--- src/rtl/ps2_pkg.sv ---
// Shared PS/2 definitions: transmitter state encoding and frame constants.
package ps2_pkg;

    typedef enum logic [2:0] {
        S_IDLE,
        S_RTS,
        S_START,
        S_DATA,
        S_STOP,
        S_DONE
    } ps2_state_e;

    localparam int FILTER_LEN_DEF = 8;
    localparam int DATA_BITS      = 8;
    localparam int SHIFT_CNT      = 9;

endpackage

--- src/rtl/ps2_clk_filter.sv ---
// Glitch filter on the sampled PS/2 clock plus a one-cycle falling-edge pulse.
module ps2_clk_filter
    import ps2_pkg::*;
#(
    parameter int FILTER_LEN = FILTER_LEN_DEF
) (
    input  logic reloj,
    input  logic reset,
    input  logic ps2c_in,
    output logic fall_edge
);

    logic [FILTER_LEN-1:0] filt_q;
    logic [FILTER_LEN-1:0] filt_d;
    logic                  f_q;
    logic                  f_d;

    assign filt_d = {ps2c_in, filt_q[FILTER_LEN-1:1]};

    // Mixed history keeps the previous level.
    always_comb begin
        f_d = f_q;
        if (&filt_q) begin
            f_d = 1'b1;
        end else if (~|filt_q) begin
            f_d = 1'b0;
        end
    end

    assign fall_edge = f_q & ~f_d;

    always_ff @(posedge reloj or negedge reset) begin
        if (!reset) begin
            filt_q <= '1;
            f_q    <= 1'b1;
        end else begin
            filt_q <= filt_d;
            f_q    <= f_d;
        end
    end

endmodule

--- src/rtl/ps2_host_tx.sv ---
// PS/2 host-to-device command transmitter (open-collector drive/enable outputs).
// Optional device watchdog enabled with `define PS2_TX_TIMEOUT_EN.
module ps2_host_tx
    import ps2_pkg::*;
#(
    parameter int INHIBIT_CYCLES = 12000,
    parameter int FILTER_LEN     = FILTER_LEN_DEF,
    parameter int TIMEOUT_CYCLES = 2_000_000
) (
    input  logic       reloj,
    input  logic       reset,
    input  logic       wr_ps2,
    input  logic [7:0] din,
    input  logic       ps2c_in,
    input  logic       ps2d_in,
    output logic       ps2c_out,
    output logic       ps2d_out,
    output logic       tri_c,
    output logic       tri_d,
    output logic       tx_idle,
    output logic       tx_done_tick,
    output logic       ack_err
);

    localparam int CMAX = (INHIBIT_CYCLES > TIMEOUT_CYCLES) ?
                          INHIBIT_CYCLES : TIMEOUT_CYCLES;
    localparam int CW   = $clog2(CMAX + 1);
    localparam logic [CW-1:0] INH_LAST = CW'(INHIBIT_CYCLES - 1);
`ifdef PS2_TX_TIMEOUT_EN
    localparam logic [CW-1:0] TO_LAST  = CW'(TIMEOUT_CYCLES - 1);
`endif

    ps2_state_e           state_q;
    logic [SHIFT_CNT-1:0] b_q;
    logic [3:0]           n_q;
    logic [CW-1:0]        c_q;
    logic                 tri_c_q;
    logic                 tri_d_q;
    logic                 d_out_q;
    logic                 done_q;
    logic                 err_q;
    logic                 idle_q;
    logic                 fall_edge;

    ps2_clk_filter #(
        .FILTER_LEN (FILTER_LEN)
    ) u_filt (
        .reloj     (reloj),
        .reset     (reset),
        .ps2c_in   (ps2c_in),
        .fall_edge (fall_edge)
    );

    always_ff @(posedge reloj or negedge reset) begin
        if (!reset) begin
            state_q <= S_IDLE;
            b_q     <= '0;
            n_q     <= '0;
            c_q     <= '0;
            tri_c_q <= 1'b0;
            tri_d_q <= 1'b0;
            d_out_q <= 1'b1;
            done_q  <= 1'b0;
            err_q   <= 1'b0;
            idle_q  <= 1'b1;
        end else begin
            done_q <= 1'b0;
            unique case (state_q)
                S_IDLE: begin
                    if (wr_ps2) begin
                        b_q     <= {~^din, din};
                        c_q     <= '0;
                        err_q   <= 1'b0;
                        idle_q  <= 1'b0;
                        tri_c_q <= 1'b1;
                        state_q <= S_RTS;
                    end
                end
                S_RTS: begin
                    if (c_q == INH_LAST) begin
                        tri_c_q <= 1'b0;
                        tri_d_q <= 1'b1;
                        d_out_q <= 1'b0;
                        c_q     <= '0;
                        state_q <= S_START;
                    end else begin
                        c_q <= c_q + 1'b1;
                    end
                end
                S_START: begin
                    if (fall_edge) begin
                        d_out_q <= b_q[0];
                        n_q     <= 4'(DATA_BITS);
                        state_q <= S_DATA;
                    end
                end
                S_DATA: begin
                    if (fall_edge) begin
                        if (n_q == 4'd0) begin
                            tri_d_q <= 1'b0;
                            d_out_q <= 1'b1;
                            state_q <= S_STOP;
                        end else begin
                            b_q     <= b_q >> 1;
                            d_out_q <= b_q[1];
                            n_q     <= n_q - 4'd1;
                        end
                    end
                end
                S_STOP: begin
                    if (fall_edge) begin
                        err_q   <= ps2d_in;
                        done_q  <= 1'b1;
                        state_q <= S_DONE;
                    end
                end
                S_DONE: begin
                    idle_q  <= 1'b1;
                    state_q <= S_IDLE;
                end
                default: state_q <= S_IDLE;
            endcase
`ifdef PS2_TX_TIMEOUT_EN
            // Watchdog overrides the case above when the device goes silent.
            if (state_q inside {S_START, S_DATA, S_STOP}) begin
                if (fall_edge) begin
                    c_q <= '0;
                end else if (c_q == TO_LAST) begin
                    tri_c_q <= 1'b0;
                    tri_d_q <= 1'b0;
                    d_out_q <= 1'b1;
                    err_q   <= 1'b1;
                    done_q  <= 1'b1;
                    state_q <= S_DONE;
                end else begin
                    c_q <= c_q + 1'b1;
                end
            end
`endif
        end
    end

    assign ps2c_out     = 1'b0;
    assign ps2d_out     = d_out_q;
    assign tri_c        = tri_c_q & reset;
    assign tri_d        = tri_d_q & reset;
    assign tx_idle      = idle_q;
    assign tx_done_tick = done_q;
    assign ack_err      = err_q;

endmodule

--- config.mk ---
export PLATFORM = ihp-sg13g2
export DESIGN_NAME = ps2_host_tx
export DESIGN_NICKNAME = d
export VERILOG_FILES = /design/src/rtl/ps2_pkg.sv /design/src/rtl/ps2_clk_filter.sv /design/src/rtl/ps2_host_tx.sv
export SDC_FILE = /design/constraint.sdc
export NUM_CORES = 1
export LEC_CHECK = 0
export BUFFER_PORTS_ARGS = -buffer_cell sg13g2_buf_4
export CORE_MARGIN = 25
export CORE_UTILIZATION = 60
export DETAILED_ROUTE_END_ITERATION = 6
export GPL_ROUTABILITY_DRIVEN = 0
export GPL_TIMING_DRIVEN = 0
export PLACE_DENSITY = 0.84
export SLEW_MARGIN = 20
export SYNTH_ARGS = -nofsm -noshare
export SYNTH_HDL_FRONTEND = slang
export SYNTH_SLANG_ARGS = --single-unit
--- constraint.sdc ---
create_clock -name reloj -period 2.8 [get_ports reloj]
set_input_delay 0.14 -clock reloj [delete_from_list [all_inputs] [get_ports reloj]]
set_output_delay 0.14 -clock reloj [all_outputs]
set_load 0.01 [all_outputs]
==> results.cfg, run 1 <==
[outcome]
status = finished, final reports clean

[critical_path]
crit_path_cell_trace = nand4_1 > nor3_2 > nor2_1 > nor2_1 > buf_4 > buf_1 > mux2_1
critPathMaxStageDelay_ns = 0.30
crit_slowest_cell = nor3_2
cp-start-kind = flip-flop
critical-path-top-delay-family = simple AND/OR/NAND/NOR gates
path_buf_inv = 2
arrival_ns = 1.70
required_ns = 2.92
end_kind = flip-flop
critPathKind = reg2reg
crit_top_cell = nor2_1
path_max_fanout = 8

[synthesis]
yosysUniqueCellTypes = 34
syn_inst = 263
synth_nets = 276
yosysWarningCount = 1
ys_seq_elements = 52
syn_area_mm2 = 0.004795
ys_seq_area_share_pct = 53.12
synth_ff_type = dfrbpq_1
synth.avg_cell_area_um2 = 18.23

[grt]
overflow = 0
grt_max_degree = 9
antenna_found_initial = 0
grt_pass1_wl_um = 12740
grt_usage_pct = 5.717
grt_pass1_vias = 2042

[clock_tree]
cts.sinks = 52
clk_transition_reported_paths_ns = 0.05
clock_latency_ns = 0.24
cts_htree_levels = 3
cts_root_buf = buf_4
cts_buffer_depth = 2
numCtsBuffers = 9
cts_tree = built

[die]
core_area_mm2 = 0.007720
fp.dieArea_mm2 = 0.01943
rows = 23
die_w_um = 139.4
dieHeight_um = 139.4
initial_utilization_pct = 62.12
tapCellCount = 0
io_pins = 20

[run]
cap_violations = 0

[timing]
timing.setup.tns_ns = 0
clock_skew_ns = 0.006320
setup_violations = 0
finalHoldViolCount = 0
fmax_mhz = 632.8
slew_viol_final = 0
worst_slew_pin_slew_ns = 0.3165
drv_fanout = 0
fin_crit_ns = 1.580
grt_setup_unrepaired = no
setup_ws_ns = 1.220
slew_headroom_pct = 87.38
fin_crit_sh_pct = 56.44

[detailed_routing]
num_vias = 2060
avgViaCountPerCell = 6.603
drc_errors = 0
drt_iter0_markers = 148
dr.pass1.iters = 4
wire_per_inst_um = 24.88
ant_nets = 0
drt_wl_total_um = 7762

[pwr]
cellPowerDensity_mw_per_mm2 = 246.4
irDropWorstVdd_mv = 3.316
static-leakage-power_nw = 177.9

[placed_design]
dp_hpwl_um = 5981
place_ws_ns = 1.244
port_buffers = 18

[layout]
n_antenna_cell = 0
nets = 323
area_growth_pct = 11.54
drive_above_1_share_pct = 13.14
fillers = 361

[hold_path]
hp-class = in2reg
cell families (layout without fill, tap and decap cells):
group	Yosys count	count (layout)	share of synthesized area, %
xor gates and xnor gates	18	18	5.448
buffers and inverters	20	69	3.632
DFF	52	52	53.12
AOI/OAI and AO/OA	44	44	8.777
muxes	18	18	6.810
other	1	1	0.1513
and+or+nand+nor	110	110	22.06
state kept, by name, summed over array words and instances (netlist names):
| name | count |
|---|---|
| c_q | 21 |
| b_q | 9 |
| u_filt.filt_q | 8 |
| n_q | 4 |
| state_q | 3 |
| ack_err | 1 |
| ps2d_out | 1 |
| tri_c_q | 1 |
| tri_d_q | 1 |
| tx_done_tick | 1 |
| tx_idle | 1 |
| u_filt.f_q | 1 |
layer usage:
metal	vias up	routed length, µm	track usage [%]
Metal1	1060	-	-
Metal3	73	3058	7.926
Metal5	-	0	0
Metal4	0	335	0
Metal2	927	4368	15.87
report_power, final:
group / internal [mW] / switching [mW]
clock: 0.123 / 0.163
combinational: 0.0196 / 0.0207
sequential: 0.987 / 0.00399
repair_timing:
| action | in CTS | in global routing |
|---|---|---|
| setup buffers | 0 | 0 |
| hold endpoints to repair | 0 | 1 |
| endpoints found under the setup margin | 0 | 0 |
| hold buffers | 0 | 1 |
| resized for setup | 0 | 0 |
layout by cell type, fill, tap and decap left out, types with 11 or more instances in the layout:
cell and n:
xnor2_1 11, buf_1 21, dfrbpq_1 52, a21oi_1 14
mux2_1 18, inv_1 14, nand4_1 11, nor2_1 24
o21ai_1 24, buf_4 31, nand2_1 21
metrics by stage:
stage / hold WS (ns) / cells / power, mW / instance area, µm² / util [%]
after floorplan: 0.1908 / 263 / 1.018 / 4795 / -
after global placement: 0.2053 / 281 / 1.039 / 5057 / 65.50
after detailed placement: 0.2121 / 298 / 1.044 / 5180 / 67.10
after CTS: 0.01052 / 311 / 1.321 / 5333 / 69.07
after global routing: 0.1083 / 312 / 1.351 / 5349 / 69.28
final: 0.1323 / 312 / 1.318 / 5349 / 69.28
final timing paths:
check                                                 from                    endpoint  slack [ns]  cells after the start
worst max-delay path            u_filt.filt_q[5]$_DFF_PN1_          b_q[1]$_DFFE_PN0P_        1.22                      7
worst min-delay path                                wr_ps2         tx_idle$_DFFE_PN1P_        0.13                      3
worst max register to register  u_filt.filt_q[5]$_DFF_PN1_          b_q[1]$_DFFE_PN0P_        1.22                      7
worst min register to register  u_filt.filt_q[4]$_DFF_PN1_  u_filt.filt_q[3]$_DFF_PN1_        0.23                      0
max in group asynchronous                            reset        u_filt.f_q$_DFF_PN1_        1.98                      4
min in group asynchronous                            reset          c_q[9]$_DFFE_PN0P_        0.26                      2
cell usage after synthesis, drive strengths merged (8+ instances only):
library cell	n	area (µm²)
inv	10	54.43
nor4	11	141.5
o21ai	24	217.7
nand3	8	72.58
buf	10	119.8
dfrbpq	52	2547
nand4	11	119.8
a21oi	14	127.0
nand2	21	152.4
xnor2	11	159.7
nor2	24	174.2
mux2	18	326.6
final cells by class:
| cell class | count | area (µm²) | area share [%] |
|---|---|---|---|
| Clock buffer | 9 | 130.6 | 2.442 |
| Timing Repair Buffer | 36 | 401.0 | 7.497 |
| Tie cell | 1 | 7.258 | 0.1357 |
| Buffer | 10 | 119.8 | 2.239 |
| Sequential cell | 52 | 2547 | 47.63 |
| Multi-Input combinational cell | 190 | 2067 | 38.64 |
| Clock inverter | 4 | 21.77 | 0.4071 |
| Inverter | 10 | 54.43 | 1.018 |
worst register-to-register path, stage delays in order (launching register included):
cell	delay (ns)
dfrbpq_1	0.23
nand4_1	0.26
nor3_2	0.30
nor2_1	0.09
nor2_1	0.08
buf_4	0.11
buf_1	0.20
mux2_1	0.21
(Power assumes the default switching activity.)
==> run 2, diff against run 1 <==
CORE_UTILIZATION = 53   (was 60)
PLACE_DENSITY = 0.79   (was 0.84)
clock period = 1.35 ns   (was 2.8 ns; I/O delays follow)
==> results.cfg, run 2 (synthesis gave the netlist of run 1 again) <==
[layout]
final_cell_mix = dfrbpq_1 (48), buf_4 (32), buf_1 (30)
top_regs = c_q (21), b_q (9), u_filt.filt_q (8)
fillers = 423
largest_register_ffs = 21
layout_commonest_cell = dfrbpq_1
final_cells = 328
n_antenna_cell = 0
fin_util_pct = 64.68
drive_above_1_share_pct = 16.46
top_register = c_q
post-route-cell-area_mm2 = 0.005548
area_growth_pct = 15.70
nets = 339

[timing]
slew_viol_final = 0
fin_crit_sh_pct = 95.92
setup_violations = 0
finalHoldViolCount = 0
slew_headroom_pct = 88.80
whs_ns = 0.06430
fin_crit_ns = 1.295
setup_ws_ns = 0.05506
fmax_mhz = 772.2
clock_skew_ns = 0.005492
worst_slew_pin_slew_ns = 0.2808
drv_fanout = 0
timing.setup.tns_ns = 0

[critical_path]
critPathMaxStageDelay_ns = 0.22
crit_top_cell = buf_8
crit_slowest_cell = dfrbpq_2
arrival_ns = 1.41
cp-start-kind = flip-flop
end_kind = flip-flop
required_ns = 1.46
startpoint = c_q[0]$_DFFE_PN0P_
critPathKind = reg2reg
crit_path_cell_trace = and4_2 > and2_2 > buf_8 > nand4_1 > buf_4 > buf_8 > or3_1 > a21oi_1
path_max_fanout = 8
worstReg2RegStart = c_q[0]$_DFFE_PN0P_

[hold_path]
hp-class = in2reg
worstHoldStart = wr_ps2

[grt]
grt_max_degree = 9
grt_pass1_wl_um = 12510
grt_pass1_vias = 2084
overflow = 0
antenna_found_initial = 0
grt_usage_pct = 5.157

[pwr]
comb_power_share_pct = 3.1
power_frac_seq_pct = 75.5
total_power_mw = 2.724
p_int_mw = 2.345
static-leakage-power_nw = 222.4
clockPowerShare_pct = 21.5
p_sw_uw = 379.2
irDropWorstVdd_mv = 2.993
cellPowerDensity_mw_per_mm2 = 491.0
p_sw_share_pct = 13.92

[detailed_routing]
wire_per_inst_um = 23.70
avgViaCountPerCell = 6.387
dr.pass1.iters = 4
num_vias = 2095
drt_wl_total_um = 7773
drt_iter0_markers = 183
drc_errors = 0
ant_nets = 0

[placed_design]
dpl.cell_count = 298
dp_hpwl_um = 5596
post_dp_cell_area_mm2 = 0.005180
port_buffers = 18
place_ws_ns = -0.2114

[clock_tree]
clk_transition_reported_paths_ns = 0.05
numCtsBuffers = 9
cts.sinks = 52
cts_buffer_depth = 2
clock_latency_ns = 0.23
cts_root_buf = buf_4
cts_htree_levels = 3
cts_tree = built

[die]
die_w_um = 145.1
io_pins = 20
initial_utilization_pct = 55.90
core_area_mm2 = 0.008578
dieHeight_um = 145.1
rows = 24
tapCellCount = 0
fp.dieArea_mm2 = 0.02106

[run]
cap_violations = 0

[outcome]
status = finished, final reports clean
[run 2: critical path: cells and delay by family (launching register included)]
family	cells	cell delay, ns
AND/OR/NAND/NOR	4	0.60
buffers and inverters	3	0.28
AO/OA/AOI/OAI	1	0.07
flip-flops	1	0.22
[run 2: area by class of cell]
| type | count | area (µm²) | share of cell area [%] |
|---|---|---|---|
| sequential | 52 | 2555 | 46.04 |
| multi-input combinational | 190 | 2081 | 37.51 |
| timing repair buffer | 52 | 569.7 | 10.27 |
| clock buffer | 9 | 130.6 | 2.354 |
| buffer | 10 | 128.8 | 2.322 |
| inverter | 10 | 54.43 | 0.9810 |
| clock inverter | 4 | 21.77 | 0.3924 |
| tie | 1 | 7.258 | 0.1308 |
[run 2: power groups by stage]
| stage | clock network, mW | logic [mW] | registers (mW) |
|---|---|---|---|
| after detailed placement | 0 | 0.0805 | 2.08 |
| after global routing | 0.672 | 0.0919 | 2.05 |
| after CTS | 0.602 | 0.0827 | 2.05 |
| after global placement | 0 | 0.0728 | 2.08 |
| final | 0.585 | 0.0832 | 2.06 |
| after floorplan | 0 | 0.0290 | 2.08 |
[run 2: final timing paths]
kind,to,slack [ns],depth (start not counted)
hold reg to reg,u_filt.filt_q[1]$_DFF_PN1_,0.22,0
min in group asynchronous,state_q[1]$_DFFE_PN0P_,0.23,2
setup reg to reg,c_q[20]$_DFFE_PN0P_,0.06,8
hold / removal,tx_idle$_DFFE_PN1P_,0.06,3
max in group asynchronous,u_filt.filt_q[3]$_DFF_PN1_,0.57,4
setup / recovery,c_q[20]$_DFFE_PN0P_,0.06,8
[run 2: timing repair]
item	4_1_cts	5_1_grt
endpoints found under the hold margin	1	0
gates resized for setup	9	9
hold buffers	1	0
setup endpoints to repair	20	27
pin swaps	1	7
setup buffers	2	14
[run 2: layer usage]
layer	wire, µm	global-route usage (%)	vias up	share of wire, %
Metal4	197	0	0	2.5
Metal5	0	0	-	0
Metal1	-	-	1102	-
Metal2	4392	13.62	951	57
Metal3	3183	7.689	42	41
==> run 3, diff against run 2 <==
BUFFER_PORTS_ARGS = -buffer_cell sg13g2_buf_2   (was -buffer_cell sg13g2_buf_4)
CORE_UTILIZATION = 60   (was 53)
PLACE_DENSITY = 0.84   (was 0.79)
clock period = 1.6 ns   (was 1.35 ns; I/O delays follow)
==> results.cfg, run 3 (synthesis gave the netlist of run 1 again) <==
[critical_path]
startpoint = state_q[1]$_DFFE_PN0P_
end_kind = flip-flop
r2r_end = b_q[1]$_DFFE_PN0P_
required_ns = 1.72
reg2reg_slack_ns = 0.11
cp-start-kind = flip-flop
path_max_fanout = 8
r2r_cells = 10
arrival_ns = 1.61
worstReg2RegStart = state_q[1]$_DFFE_PN0P_
crit_end = b_q[1]$_DFFE_PN0P_
critPathKind = reg2reg

[clock_tree]
numCtsBuffers = 9
cts_buffer_depth = 2
cts_htree_levels = 3
clk_transition_reported_paths_ns = 0.05
cts.sinks = 52
cts_root_buf = buf_4
clock_latency_ns = 0.23
cts_tree = built

[layout]
drive_above_1_share_pct = 13.25
final_cells = 317
largest_register_ffs = 21
fin_util_pct = 68.51
nets = 328
area_growth_pct = 10.29
regArea_mm2 = 0.002547
final_cell_mix = dfrbpq_1 (52), buf_1 (25), nor2_1 (24), o21ai_1 (24), nand2_1 (21)
layout_commonest_cell = dfrbpq_1
fillers = 347
multi_input_area_mm2 = 0.002067
top_register = c_q
n_antenna_cell = 0
top_regs = c_q (21), b_q (9), u_filt.filt_q (8)

[timing]
fin_crit_ns = 1.489
fin_crit_sh_pct = 93.04
slew_headroom_pct = 87.11
setup_ws_ns = 0.1113
clock_skew_ns = 0.006665
slew_viol_final = 0
timing.setup.tns_ns = 0
setup_violations = 0
grt_setup_unrepaired = no
fmax_mhz = 671.7
drv_fanout = 0
finalHoldViolCount = 0
worst_slew_pin_slew_ns = 0.3233

[grt]
grt_max_degree = 9
overflow = 0
grt_pass1_wl_um = 12610
grt_pass1_vias = 2096
antenna_found_initial = 0
grt_usage_pct = 5.558

[placed_design]
place_ws_ns = 0.03443
dpl.cell_count = 298
dp_hpwl_um = 5557
port_buffers = 18

[die]
rows = 23
die_w_um = 139.4
core_area_mm2 = 0.007720
dieHeight_um = 139.4
io_pins = 20
initial_utilization_pct = 62.12
tapCellCount = 0
fp.dieArea_mm2 = 0.01943

[detailed_routing]
dr.pass1.iters = 4
wire_per_inst_um = 23.94
ant_nets = 0
drt_iter0_markers = 111
avgViaCountPerCell = 6.429
num_vias = 2038
drt_wl_total_um = 7589
drc_errors = 0

[hold_path]
hold_depth = 3
hp-class = in2reg
worstHoldStart = wr_ps2

[pwr]
cellPowerDensity_mw_per_mm2 = 431.9
total_power_mw = 2.284
irDropWorstVdd_mv = 3.065
static-leakage-power_nw = 181.9

[run]
cap_violations = 0

[outcome]
status = finished, final reports clean
## run 3: cell count changes in the layout (fill, tap and decap cells not counted), sizes merged
cell	delta
buf	-11
## run 3: cell type report
cell class | instances | share of cell area, %
flip-flops and latches | 52 | 48.16
multi-input cells | 190 | 39.07
repair buffers | 41 | 6.449
clock buffers | 9 | 2.470
plain buffers | 10 | 2.264
inverters | 10 | 1.029
clock inverters | 4 | 0.4117
tie cells | 1 | 0.1372
## run 3: worst min-delay path by stage
| stage | to | slack, ns |
|---|---|---|
| final | tx_idle$_DFFE_PN1P_ | 0.1 |
| after floorplan | u_filt.filt_q[7]$_DFF_PN1_ | 0.13 |
| after CTS | tx_idle$_DFFE_PN1P_ | 0.09 |
| after global routing | tx_idle$_DFFE_PN1P_ | 0.1 |
| after global placement | u_filt.filt_q[7]$_DFF_PN1_ | 0.19 |
| after detailed placement | u_filt.filt_q[7]$_DFF_PN1_ | 0.19 |
## run 3: critical path: stages (launching register included)
cell and delay [ns]:
dfrbpq_1 0.18, buf_2 0.08, buf_1 0.15, nor2_1 0.14
and3_1 0.15, buf_4 0.12, nor2_1 0.05, nor2_1 0.07
buf_4 0.10, buf_2 0.14, mux2_1 0.19
## run 3: timing repair
item | CTS | global route
hold endpoints to repair | 1 | 0
gates resized for setup | 0 | 1
hold buffers | 1 | 0
setup buffers | 0 | 5
endpoints found under the setup margin | 0 | 11
## run 3: per-stage QoR
stage          instance area, µm²  hold slack, ns
5_1_grt                      5289         0.09771
3_3_place_gp                 4959          0.1879
2_1_floorplan                4795          0.1308
3_5_place_dp                 5082          0.1915
4_1_cts                      5251         0.08900
6_report                     5289         0.09790
## run 3: report_power, final
group	total (mW)	switching, mW	internal, mW
registers	1.73	0.00586	1.73
logic	0.0634	0.0352	0.0281
clock network	0.487	0.272	0.215
## run 3: routing by layer
layer	track usage, %	wire length (µm)	vias up
Metal1	-	-	1072
Metal2	15.03	4376	934
Metal3	8.017	3092	32
Metal4	0	120	0
Metal5	0	0	-
